[src/rtl/lca_pkg.sv]
// Shared lookahead-carry package: default width and the carry-chain helper
// used by the subtractor and the adder variants.
package lca_pkg;

    localparam int LCA_WIDTH_DEFAULT = 8;
    // Widest operand the carry helper supports; callers zero-extend p/g.
    localparam int LCA_MAX_WIDTH     = 64;

    // Carry vector c[0..LCA_MAX_WIDTH]: c[i+1] = g[i] | (p[i] & c[i]).
    // Zero-extended p/g bits yield zero carries above the caller's width.
    function automatic logic [LCA_MAX_WIDTH:0] lca_carries(
        input logic [LCA_MAX_WIDTH-1:0] p,
        input logic [LCA_MAX_WIDTH-1:0] g,
        input logic                     c0
    );
        logic [LCA_MAX_WIDTH:0] c;
        c[0] = c0;
        for (int i = 0; i < LCA_MAX_WIDTH; i++) begin
            c[i+1] = g[i] | (p[i] & c[i]);
        end
        return c;
    endfunction

endpackage

[src/rtl/lca_pg_unit.sv]
// Propagate/generate terms for a - b: the subtrahend is inverted so the
// adder lookahead computes a + ~b + ~bin.
module lca_pg_unit
    import lca_pkg::*;
#(
    parameter int WIDTH = LCA_WIDTH_DEFAULT
) (
    input  logic [WIDTH-1:0] i_a,
    input  logic [WIDTH-1:0] i_b,
    output logic [WIDTH-1:0] o_p,
    output logic [WIDTH-1:0] o_g
);

    logic [WIDTH-1:0] w_bb;

    assign w_bb = ~i_b;
    assign o_p  = i_a ^ w_bb;
    assign o_g  = i_a & w_bb;

endmodule

[src/rtl/lca_subtractor_pipe.sv]
// Two-stage lookahead-borrow subtractor with valid/ready on both sides.
// S1 holds p/g/c0, S2 holds diff/bout. Optional signed overflow output is
// enabled by defining LCA_SUB_OVF_EN.
module lca_subtractor_pipe
    import lca_pkg::*;
#(
    parameter int WIDTH = LCA_WIDTH_DEFAULT
) (
    input  logic             clk,
    input  logic             rst,
    input  logic             in_valid,
    output logic             in_ready,
    input  logic [WIDTH-1:0] a,
    input  logic [WIDTH-1:0] b,
    input  logic             bin,
    output logic             out_valid,
    input  logic             out_ready,
    output logic [WIDTH-1:0] diff,
    output logic             bout
`ifdef LCA_SUB_OVF_EN
    ,
    output logic             ovf
`endif
);

    logic [WIDTH-1:0]       w_p, w_g;
    logic                   w_s1_en, w_s2_en;

    logic                   r_s1_valid;
    logic [WIDTH-1:0]       r_p, r_g;
    logic                   r_c0;

    logic [LCA_MAX_WIDTH-1:0] w_p_ext, w_g_ext;
    logic [LCA_MAX_WIDTH:0]   w_c_all;
    logic [WIDTH:0]           w_c;
    logic                     w_unused_hi;
    logic [WIDTH-1:0]         w_diff;
    logic                     w_bout;

    logic                   r_out_valid;
    logic [WIDTH-1:0]       r_diff;
    logic                   r_bout;

`ifdef LCA_SUB_OVF_EN
    logic                   r_a_msb, r_b_msb;
    logic                   w_ovf;
    logic                   r_ovf;
`endif

    // S2 drains whenever it is empty or the consumer takes it; S1 moves when S2 can.
    assign w_s2_en  = !r_out_valid || out_ready;
    assign w_s1_en  = !r_s1_valid || w_s2_en;
    assign in_ready = w_s1_en && !rst;

    lca_pg_unit #(.WIDTH(WIDTH)) u_pg (
        .i_a (a),
        .i_b (b),
        .o_p (w_p),
        .o_g (w_g)
    );

    // S1: capture propagate/generate and the inverted borrow-in on input transfer
    always_ff @(posedge clk) begin
        if (rst) begin
            r_s1_valid <= 1'b0;
            r_p        <= '0;
            r_g        <= '0;
            r_c0       <= 1'b0;
`ifdef LCA_SUB_OVF_EN
            r_a_msb    <= 1'b0;
            r_b_msb    <= 1'b0;
`endif
        end else if (w_s1_en) begin
            r_s1_valid <= in_valid;
            if (in_valid) begin
                r_p  <= w_p;
                r_g  <= w_g;
                r_c0 <= ~bin;
`ifdef LCA_SUB_OVF_EN
                r_a_msb <= a[WIDTH-1];
                r_b_msb <= b[WIDTH-1];
`endif
            end
        end
    end

    // Lookahead carries from S1 state; upper helper bits beyond WIDTH are don't-care
    always_comb begin
        w_p_ext              = '0;
        w_g_ext              = '0;
        w_p_ext[WIDTH-1:0]   = r_p;
        w_g_ext[WIDTH-1:0]   = r_g;
        w_c_all              = lca_carries(w_p_ext, w_g_ext, r_c0);
    end

    assign w_c         = w_c_all[WIDTH:0];
    assign w_unused_hi = ^w_c_all;
    assign w_diff      = r_p ^ w_c[WIDTH-1:0];
    assign w_bout      = ~w_c[WIDTH];

`ifdef LCA_SUB_OVF_EN
    assign w_ovf = (r_a_msb != r_b_msb) && (w_diff[WIDTH-1] != r_a_msb);
`endif

    // S2: result register, held stable while the consumer stalls
    always_ff @(posedge clk) begin
        if (rst) begin
            r_out_valid <= 1'b0;
            r_diff      <= '0;
            r_bout      <= 1'b0;
`ifdef LCA_SUB_OVF_EN
            r_ovf       <= 1'b0;
`endif
        end else if (w_s2_en) begin
            r_out_valid <= r_s1_valid;
            if (r_s1_valid) begin
                r_diff <= w_diff;
                r_bout <= w_bout;
`ifdef LCA_SUB_OVF_EN
                r_ovf  <= w_ovf;
`endif
            end
        end
    end

    assign out_valid = r_out_valid;
    assign diff      = r_diff;
    assign bout      = r_bout;
`ifdef LCA_SUB_OVF_EN
    assign ovf       = r_ovf;
`endif

endmodule

[config.mk]
export PLATFORM = asap7
export DESIGN_NAME = lca_subtractor_pipe
export DESIGN_NICKNAME = d
export VERILOG_FILES = /design/src/rtl/lca_pkg.sv /design/src/rtl/lca_pg_unit.sv /design/src/rtl/lca_subtractor_pipe.sv
export SDC_FILE = /design/constraint.sdc
export NUM_CORES = 1
export LEC_CHECK = 0
export ABC_AREA = 1
export BUFFER_PORTS_ARGS = -buffer_cell BUFx2_ASAP7_75t_R
export CAP_MARGIN = 20
export CORE_MARGIN = 0.5
export CORE_UTILIZATION = 36
export CORNER = TC
export CTS_BUF_LIST = BUFx2_ASAP7_75t_R BUFx4_ASAP7_75t_R BUFx8_ASAP7_75t_R
export DETAILED_ROUTE_END_ITERATION = 8
export PLACE_DENSITY = 0.66
export SLEW_MARGIN = 20
export SYNTH_ARGS = -nofsm -noshare
export SYNTH_HDL_FRONTEND = slang
export SYNTH_SLANG_ARGS = --single-unit
[constraint.sdc]
# times in ps, capacitances in fF
create_clock -name clk -period 290 [get_ports clk]
set_input_delay 14.5 -clock clk [delete_from_list [all_inputs] [get_ports clk]]
set_output_delay 14.5 -clock clk [all_outputs]
set_load 1 [all_outputs]
==> results.sh, run 1 <==
export IMPL_crit_top_cell="AOI21x1"
export IMPL_post_cts_setup_buffers=0
export IMPL_finalCritPeriodShare_pct=91.1
export IMPL_layout_commonest_cell="BUFx2"
export IMPL_max_stage_delay_ps=72
export IMPL_place_gp_congestion=0.498
export IMPL_path_class="flip-flop to flip-flop"
export IMPL_synth_top_area_cell="DFFHQNx1"
export IMPL_cts_tree="built"
export IMPL_cts_root_buffer="BUFx2"
export IMPL_grt_pass1_wl_um=495
export IMPL_setup_ws_ps=25.7
export IMPL_final_cell_area_um2=24.9
export IMPL_nets=223
export IMPL_dpl_hpwl_um=225
export IMPL_cp_data_arrival_time_ps=302
export IMPL_final_max_slew_viol_count=0
export IMPL_worst_path_stages=11
export IMPL_tns_ps=0
export IMPL_crit_path_top_delay_cell="DFFHQNx1"
export IMPL_start_util_pct=37.3
export IMPL_pin_count=32
export IMPL_reg2regPathDepth=11
export IMPL_grt_max_degree=24
export IMPL_hold_class="input pin to flip-flop"
export IMPL_vias=1343
export IMPL_area_growth_pct=22.7
export IMPL_hold_violations=0
export IMPL_layout_common_cells="45 x BUFx2, 34 x INVx1, 28 x OA21x2, 28 x DFFHQNx1, 10 x AOI21x1"
export IMPL_drive_gt1_share_pct=51.7
export IMPL_wl_per_cell_um=1.18
export IMPL_hp_start="rst"
export IMPL_cts_resized=0
export IMPL_whs_endpoint="r_c0"
export IMPL_whs_path_depth=4
export IMPL_fin_skew_ps=4.78
export IMPL_report_power_total_mw=0.243
export IMPL_drtPass1Iterations=2
export IMPL_hold_buffers=10
export IMPL_post_route_min_period_ps=264
export IMPL_grt_pass1_vias=1268
export IMPL_clock_sinks=28
export IMPL_dieArea_um2=72.3
export IMPL_grt_remaining_overflow=0
export IMPL_vdd_drop_max_mv=2.38
export IMPL_yosysSeqAreaShare_pct=40.3
export IMPL_critical_path_top_delay_family="compound AO/OA/AOI/OAI gates"
export IMPL_avgSynthCellArea_um2=0.128
export IMPL_worstSetupStartpointType="flip-flop"
export IMPL_ys_warn_count=1
export IMPL_insertion_delay_ps=51
export IMPL_ant_nets=0
export IMPL_r2r_end="diff[7]"
export IMPL_drc=0
export IMPL_rsz0062_at_grt="no"
export IMPL_r2r_slack_ps=26
export IMPL_antenna_cells=0
export IMPL_clockBufferDepth=2
export IMPL_drt_initial_drc_count=21
export IMPL_dieHeight_um=8.51
export IMPL_p_leak_nw=20.5
export IMPL_synth_top_area_share_pct=40.3
export IMPL_wl_m2_um=130
export IMPL_row_count=27
export IMPL_core_um2=54.3
export IMPL_ys_ff_latch=28
export IMPL_worst_setup_path_end_kind="flip-flop"
export IMPL_fmaxAchievable_mhz=3780
export IMPL_syn_inst=159
export IMPL_place_ws_ps=27.9
export IMPL_clk_pin_slew_ps=45
export IMPL_htree_levels=1
export IMPL_power_density_nw_per_um2=9750
export IMPL_via_per_inst=5.27
export IMPL_drt_total_wl_um=300
export IMPL_synth_nets=180
export IMPL_maxCapViolations=0
export IMPL_cts_buffers=3
export IMPL_ys_top_cells_by_area="DFFHQNx1 40%, OA21x2 14%, INVx1 7.3%"
export IMPL_io_buffers=31
export IMPL_worstPathRequired_ps=328
export IMPL_cp_buffers_inverters=1
export IMPL_wl_m4_um=14
export IMPL_wl_m3_um=143
export IMPL_worst_slew_pin_slew_ps=142
export IMPL_synthesis_area_um2=20.3
export IMPL_slew_headroom_pct=55.6
export IMPL_die_x_um=8.51
export IMPL_status="complete, no violations"
export IMPL_crit_path_max_fanout=3
export IMPL_place_area_um2=23.7
export IMPL_crit_chain="OAI21x1, AOI21x1, OAI21x1, AOI21x1, OAI21x1, AOI21x1, INVx2, AOI21x1, NAND2x1, NAND2x1, AOI21x1"
export IMPL_ys_types=19
export IMPL_worstReg2RegStart="r_c0"
export IMPL_grt_total_usage_pct=5.52
export IMPL_setup_viol=0
==> stage by stage <==
| stage | hold slack [ps] | util (%) | instances |
|---|---|---|---|
| 6_report | 3.64 | 45.8 | 255 |
| 3_5_place_dp | 42.4 | 43.6 | 240 |
| 3_3_place_gp | 41.7 | 43.6 | 240 |
| 4_1_cts | 0.0192 | 45.7 | 254 |
| 5_1_grt | 1.13 | 45.8 | 255 |
| 2_1_floorplan | 25.2 | - | 159 |
==> final cells by class <==
class	count	area (um2)
Clock buffer	4	0.394
Sequential cell	28	8.16
Inverter	40	1.97
Multi-Input combinational cell	86	9.64
Timing Repair Buffer	43	3.15
Fill cell	282	29.4
Tap cell	54	1.57
==> where the power goes <==
part	switching (mW)	leakage, nW	total [mW]	internal [mW]
Clock	0.0330	0.443	0.0554	0.0223
Combinational	0.0262	13.7	0.0595	0.0333
Sequential	0.00493	6.32	0.128	0.123
==> registers in the layout, summed over array words and instances, names as in the netlist <==
| signal | count |
|---|---|
| out_valid | 1 |
| r_g | 8 |
| r_s1_valid | 1 |
| diff | 8 |
| r_c0 | 1 |
| r_p | 8 |
| bout | 1 |
==> tightest hold or removal path: stages <==
cell	delay [ps]
BUFx2	13
BUFx2	22
AO21x1	18
AOI21x1	8
==> synthesized netlist by cell type <==
cell type and count:
AND2x2 1, AO21x1 9, AOI21x1 10, BUFx2 3, BUFx6f 2, DFFHQNx1 28
INVx1 34, INVx2 3, INVx3 1, INVx4 1, INVx8 1, NAND2x1 7
NOR2x1 3, NOR2x2 1, OA211x2 8, OA21x2 28, OAI21x1 6, XNOR2x2 6
XOR2x2 7
==> routing by layer <==
| metal | vias up | part of all wire [%] | GRT usage (%) |
|---|---|---|---|
| M3 | 42 | 48 | 11.0 |
| M6 | 0 | 0 | 0 |
| M2 | 698 | 43 | 12.5 |
| M7 | - | 0 | 0 |
| M5 | 0 | 3.7 | 2.31 |
| M4 | 19 | 4.7 | 0.897 |
| M1 | 584 | - | - |
==> cells by family after synthesis <==
| group | Yosys count | synth area share, % |
|---|---|---|
| simple gates | 12 | 5.46 |
| xor+xnor | 13 | 10.3 |
| compound gates | 61 | 31.8 |
| flops | 28 | 40.3 |
| buf+inv | 45 | 12.2 |
==> worst max-delay path by stage <==
stage               start  endpoint  slack, ps
floorplan            r_c0   diff[7]         40
global placement     r_c0   diff[7]         32
detailed placement   r_c0   diff[7]         28
CTS                  r_c0   diff[7]         23
global route         r_c0   diff[7]          9
finish               r_c0   diff[7]         26
Power figures use the tool's default switching activity.
==> run 2: changes to the inputs <==
GPL_TIMING_DRIVEN = 0   (was not set)
PLACE_DENSITY = 0.69   (was 0.66)
clock period = 322 ps   (was 290 ps; I/O delays follow)
==> run 2 against run 1 <==
Critical path depth did not move; clock power fell by 22%; sequential cell count did not move; hold slack got worse by 0.37 ps; clock-buffer cell count fell by 1; die area did not move.
==> results.sh, run 2 (synthesis results as in run 1) <==
export IMPL_row_count=27
export IMPL_grt_max_degree=17
export IMPL_htree_levels=1
export IMPL_drtPass1Iterations=4
export IMPL_critical_path_top_delay_family="compound AO/OA/AOI/OAI gates"
export IMPL_crit_path_end="diff[7]"
export IMPL_cts_resized=0
export IMPL_startpoint="r_c0"
export IMPL_core_um2=54.3
export IMPL_nets=226
export IMPL_path_class="flip-flop to flip-flop"
export IMPL_worst_setup_path_end_kind="flip-flop"
export IMPL_tns_ps=0
export IMPL_worstPathRequired_ps=361
export IMPL_hold_class="input pin to flip-flop"
export IMPL_setup_viol=0
export IMPL_dieArea_um2=72.3
export IMPL_insertion_delay_ps=53
export IMPL_die_x_um=8.51
export IMPL_vias=1331
export IMPL_wl_per_cell_um=1.20
export IMPL_start_util_pct=37.3
export IMPL_area_growth_pct=23.9
export IMPL_crit_path_top_delay_cell="DFFHQNx1"
export IMPL_worstSetupStartpointType="flip-flop"
export IMPL_place_gp_congestion=0.485
export IMPL_dpl_hpwl_um=236
export IMPL_worstReg2RegStart="r_c0"
export IMPL_crit_chain="OAI21x1, AOI21x1, OAI21x1, AOI21x1, OAI21x1, AOI21x1, INVx2, AOI21x1, NAND2x1, NAND2x1, AOI21x1"
export IMPL_drc=0
export IMPL_crit_path_max_fanout=3
export IMPL_layout_commonest_cell="BUFx2"
export IMPL_crit_top_cell="AOI21x1"
export IMPL_pin_count=32
export IMPL_power_density_nw_per_um2=8470
export IMPL_dieHeight_um=8.51
export IMPL_holdWs_ps=3.27
export IMPL_p_leak_nw=20.7
export IMPL_rsz0062_at_grt="no"
export IMPL_drt_initial_drc_count=18
export IMPL_slew_headroom_pct=72.1
export IMPL_status="complete, no violations"
export IMPL_grt_total_usage_pct=5.94
export IMPL_via_per_inst=5.16
export IMPL_placedCellCount=243
export IMPL_io_buffers=30
export IMPL_antenna_cells=0
export IMPL_fin_skew_ps=5.49
export IMPL_drt_total_wl_um=310
export IMPL_r2r_end="diff[7]"
export IMPL_cts_buffers=3
export IMPL_clockBufferDepth=2
export IMPL_grt_remaining_overflow=0
export IMPL_cts_root_buffer="BUFx2"
export IMPL_drive_gt1_share_pct=52.5
export IMPL_layout_common_cells="47 x BUFx2, 34 x INVx1, 28 x OA21x2, 28 x DFFHQNx1, 10 x AOI21x1"
export IMPL_fmaxAchievable_mhz=3720
export IMPL_report_power_total_mw=0.213
export IMPL_fin_util_pct=46.3
export IMPL_hold_violations=0
export IMPL_nFillCells=299
export IMPL_r2r_slack_ps=53
export IMPL_post_route_min_period_ps=269
export IMPL_reg2regPathDepth=11
export IMPL_final_max_slew_viol_count=0
export IMPL_grt_pass1_wl_um=527
export IMPL_grt_pass1_vias=1324
export IMPL_fin_cells=258
export IMPL_worst_slew_pin_slew_ps=89.3
export IMPL_maxCapViolations=0
export IMPL_max_stage_delay_ps=73
export IMPL_cts_tree="built"
export IMPL_vdd_drop_max_mv=2.16
export IMPL_clk_pin_slew_ps=50
export IMPL_cp_buffers_inverters=1
export IMPL_ant_nets=0
export IMPL_worst_path_stages=11
export IMPL_post_cts_setup_buffers=0
export IMPL_finalCritPeriodShare_pct=83.6
export IMPL_clock_sinks=28
export IMPL_cp_data_arrival_time_ps=308
-- run 2: changes by cell type in the layout (fill, tap and decap cells not counted) --
cell / previous run / this run
BUFx3: 1 / 0
BUFx8: 1 / 0
BUFx2: 45 / 47
BUFx6f: 0 / 2
INVx3: 1 / 2
-- run 2: worst min-delay path by stage --
stage / slack [ps] / cells past startpoint / endpoint / startpoint
detailed placement: 32 / 2 / diff[7] / rst
global placement: 31 / 2 / diff[7] / rst
finish: 3 / 3 / r_p[3] / b[3]
floorplan: 27 / 1 / r_s1_valid / in_valid
global route: 0.7 / 3 / r_p[4] / b[4]
CTS: 3 / 3 / r_p[3] / b[3]
-- run 2: power by group --
| group | switching (mW) | internal [mW] | leakage (nW) |
|---|---|---|---|
| Clock | 0.0320 | 0.0111 | 0.281 |
| Combinational | 0.0238 | 0.0309 | 14.1 |
| Sequential | 0.00437 | 0.111 | 6.32 |
-- run 2: metrics by stage --
stage | setup WS (ps) | cell area, um2
after global placement | 58.6 | 24.0
after CTS | 50.1 | 25.1
after detailed placement | 57.0 | 24.0
after global routing | 38.6 | 25.1
final | 52.9 | 25.1
after floorplan | 71.6 | 20.3
-- run 2: repair_timing --
action                                  4_1_cts  5_1_grt
endpoints found under the setup margin        0        0
hold buffers                                 11        0
hold endpoints to repair                      7        0
-- run 2: area by class of cell --
class	count	area, um2	share of cell area, %
buffer	5	0.510	2.03
clock buffer	3	0.219	0.870
clock inverter	1	0.0729	0.290
inverter	40	1.97	7.83
multi-input combinational	86	9.64	38.3
sequential	28	8.16	32.5
tap	54	1.57	6.26
timing repair buffer	41	2.99	11.9
-- run 2: per-layer routing --
layer,wire [um],up-vias,GRT usage [%],part of all wire (%)
M7,0,-,0,0
M5,10,0,2.06,3.2
M3,147,59,12.4,47
M2,128,667,13.3,41
M1,-,590,-,-
M6,0,0,0,0
M4,22,15,0.837,7.1
-- run 2: worst reg2reg max path, delay by kind of cell (launching register included) --
kind	cells	stage delay, ps
compound gates	8	145
buf+inv	1	12
flops	1	73
simple gates	2	26
==> run 3: changes to the inputs <==
ABC_AREA = 0   (was 1)
PLACE_DENSITY = 0.71   (was 0.69)
clock period = 220 ps   (was 322 ps; I/O delays follow)
==> run 3 against run 2 <==
Via count up 6.0%; clock-buffer cell count up 1; core utilization up 0.52 points; area after synthesis up 3.0%; final area up 6.4%; clock skew up 0.33 ps; first-iteration DRC count down 50%; critical path type unchanged; final cell count up 5.8%; combinational power up 57%; critical endpoint is now diff[5]; the run now ends with negative setup slack unresolved; synthesized cell count up 3.8%; sequential share of layout area down 1.9 points.
==> results.sh, run 3 <==
export IMPL_dieHeight_um=8.62
export IMPL_setup_viol=3
export IMPL_synth_top_area_cell="DFFHQNx1"
export IMPL_area_growth_pct=28.0
export IMPL_whs_endpoint="r_c0"
export IMPL_vias=1411
export IMPL_synthSimpleGateAreaFrac_pct=14.5
export IMPL_failed_checks="negative setup slack"
export IMPL_core_um2=57.2
export IMPL_pin_count=32
export IMPL_cts_buffers=3
export IMPL_place_area_um2=24.8
export IMPL_whs_path_depth=4
export IMPL_reg2regPathDepth=5
export IMPL_worstPathRequired_ps=260
export IMPL_grt_max_degree=16
export IMPL_fin_util_pct=46.8
export IMPL_clockBufferDepth=2
export IMPL_crit_path_top_delay_cell="DFFHQNx1"
export IMPL_worstReg2RegStart="r_g[1]"
export IMPL_hold_class="input pin to flip-flop"
export IMPL_tns_ps=-20.5
export IMPL_net_switching_power_mw=0.0853
export IMPL_cts_tree="built"
export IMPL_setup_ws_ps=-14.8
export IMPL_fin_skew_ps=5.83
export IMPL_drc=0
export IMPL_grt_remaining_overflow=0
export IMPL_fmaxAchievable_mhz=4260
export IMPL_ant_nets=0
export IMPL_place_gp_congestion=0.493
export IMPL_avgSynthCellArea_um2=0.127
export IMPL_ys_types=21
export IMPL_crit_chain="OA211x2, OA21x2, OR2x2, XOR2x2, OA211x2"
export IMPL_p_leak_nw=22.4
export IMPL_nFillCells=319
export IMPL_switching_share_pct=25.9
export IMPL_vdd_drop_max_mv=3.08
export IMPL_syn_inst=165
export IMPL_synth_fa_ha_area_share_pct=0
export IMPL_synth_nets=186
export IMPL_place_ws_ps=-15.3
export IMPL_row_count=28
export IMPL_final_max_slew_viol_count=0
export IMPL_drt_initial_drc_count=9
export IMPL_slew_headroom_pct=77.3
export IMPL_io_buffers=31
export IMPL_rsz0062_at_grt="yes"
export IMPL_critical_path_top_delay_family="compound AO/OA/AOI/OAI gates"
export IMPL_cp_buffers_inverters=0
export IMPL_layout_common_cells="43 x BUFx2, 30 x INVx1, 28 x DFFHQNx1, 23 x AO21x1"
export IMPL_final_cell_area_um2=26.7
export IMPL_maxCapViolations=0
export IMPL_dpl_hpwl_um=250
export IMPL_hp_start="bin"
export IMPL_crit_path_max_fanout=4
export IMPL_grt_pass1_wl_um=563
export IMPL_synth_compound_area_share_pct=25.8
export IMPL_clock_sinks=28
export IMPL_seqPwrFrac_pct=51.8
export IMPL_dieArea_um2=74.3
export IMPL_ys_warn_count=1
export IMPL_synth_flop_cell="DFFHQNx1"
export IMPL_ys_top_cells_by_area="DFFHQNx1 39%, XNOR2x2 11%, AO21x1 9.6%"
export IMPL_start_util_pct=36.6
export IMPL_clk_pin_slew_ps=47
export IMPL_async_reset_ff_share_pct=0
export IMPL_synth_top_area_share_pct=39.1
export IMPL_worst_setup_path_end_kind="flip-flop"
export IMPL_status="complete, but fails checks"
export IMPL_synth_comb_area_leader="compound AO/OA/AOI/OAI gates"
export IMPL_insertion_delay_ps=52
export IMPL_synthesis_area_um2=20.9
export IMPL_path_class="flip-flop to flip-flop"
export IMPL_max_stage_delay_ps=68
export IMPL_die_x_um=8.62
export IMPL_cell_internal_pwr_mw=0.245
export IMPL_synth_xor_area_share_pct=12.3
export IMPL_drive_gt1_share_pct=51.6
export IMPL_post_route_min_period_ps=235
export IMPL_cts_root_buffer="BUFx2"
export IMPL_layout_commonest_cell="BUFx2"
export IMPL_worstSetupStartpointType="flip-flop"
export IMPL_via_per_inst=5.17
export IMPL_power_density_nw_per_um2=12300
export IMPL_yosysMostFrequentCell="INVx1"
export IMPL_crit_top_cell="OA211x2"
export IMPL_grt_pass1_vias=1419
export IMPL_ys_ff_latch=28
export IMPL_yosysSeqAreaShare_pct=39.1
export IMPL_hold_violations=0
export IMPL_worst_slew_pin_slew_ps=72.8
export IMPL_p_clk_share_pct=22.1
export IMPL_drt_total_wl_um=335
export IMPL_r2r_end="diff[5]"
export IMPL_wl_per_cell_um=1.23
export IMPL_report_power_total_mw=0.330
export IMPL_cp_data_arrival_time_ps=275
export IMPL_nets=239
export IMPL_drtPass1Iterations=3
export IMPL_antenna_cells=0
export IMPL_synth_common_cells="30 x INVx1, 28 x DFFHQNx1, 23 x AO21x1"
export IMPL_grt_total_usage_pct=5.88
export IMPL_finalCritPeriodShare_pct=107
export IMPL_power_frac_comb_pct=26.1
export IMPL_htree_levels=1
export IMPL_r2r_slack_ps=-15
-- run 3: cell types whose count changed after synthesis, moves of 3 or more --
cell     delta
NOR2x1      +7
OR2x2       +4
AND2x2      +9
OA21x2     -21
XOR2x2      -5
OA211x2     +6
AOI21x1     -5
AO21x1     +14
XNOR2x2     +8
INVx2       -3
OAI21x1     -5
INVx1       -4
-- run 3: worst max path at each step --
stage                           from       to  slack [ps]  cells past startpoint
after floorplan                 r_c0  diff[5]          -6                      5
after CTS                     r_g[1]  diff[5]         -15                      5
after global routing          r_g[1]  diff[5]         -19                      5
final                         r_g[1]  diff[5]         -15                      5
after detailed placement  r_s1_valid   r_g[0]         -15                      4
after global placement    r_s1_valid   r_g[0]         -12                      4
-- run 3: logic make-up after synthesis --
logic type | after synthesis
DFF | 28
and+or+nand+nor | 34
buffers and inverters | 35
xor gates and xnor gates | 16
AOI/OAI and AO/OA | 52
-- run 3: metrics by stage --
step	instances	hold slack, ps
after global routing	273	0.510
after detailed placement	252	33.4
after floorplan	165	5.71
after global placement	252	33.0
after CTS	267	2.19
final	273	2.38
-- run 3: per-layer routing --
metal / global-route usage (%) / up-vias / routed length (um)
M1: - / 636 / -
M2: 12.8 / 711 / 146
M3: 11.8 / 46 / 158
M4: 1.26 / 18 / 15
M5: 2.74 / 0 / 14
M6: 0 / 0 / 0
M7: 0 / - / 0
-- run 3: worst reg2reg max path, stage by stage (launching register included) --
cell	delay, ps
DFFHQNx1	68
OA211x2	45
OA21x2	28
OR2x2	25
XOR2x2	32
OA211x2	24
-- run 3: repair_timing --
| item | CTS | global route |
|---|---|---|
| setup endpoints to repair | 19 | 7 |
| setup buffers | 4 | 6 |
| endpoints found under the hold margin | 7 | 0 |
| hold buffers | 7 | 0 |
| resized for setup | 2 | 1 |
| pin swaps | 4 | 2 |
-- run 3: area by class of cell --
class / count / area, um2 / area share, %
Multi-Input combinational cell: 102 / 11.1 / 41.4
Buffer: 5 / 0.467 / 1.74
Tap cell: 56 / 1.63 / 6.11
Clock buffer: 4 / 0.394 / 1.47
Sequential cell: 28 / 8.16 / 30.5
Inverter: 30 / 1.31 / 4.91
Timing Repair Buffer: 48 / 3.70 / 13.8
-- run 3: power groups by stage --
| stage | Clock, mW | Combinational (mW) | Sequential [mW] |
|---|---|---|---|
| final | 0.0729 | 0.0861 | 0.171 |
| after global routing | 0.0781 | 0.0903 | 0.172 |
| after CTS | 0.0735 | 0.0833 | 0.171 |
| after detailed placement | 0 | 0.0785 | 0.179 |
| after global placement | 0 | 0.0779 | 0.178 |
| after floorplan | 0 | 0.0607 | 0.177 |
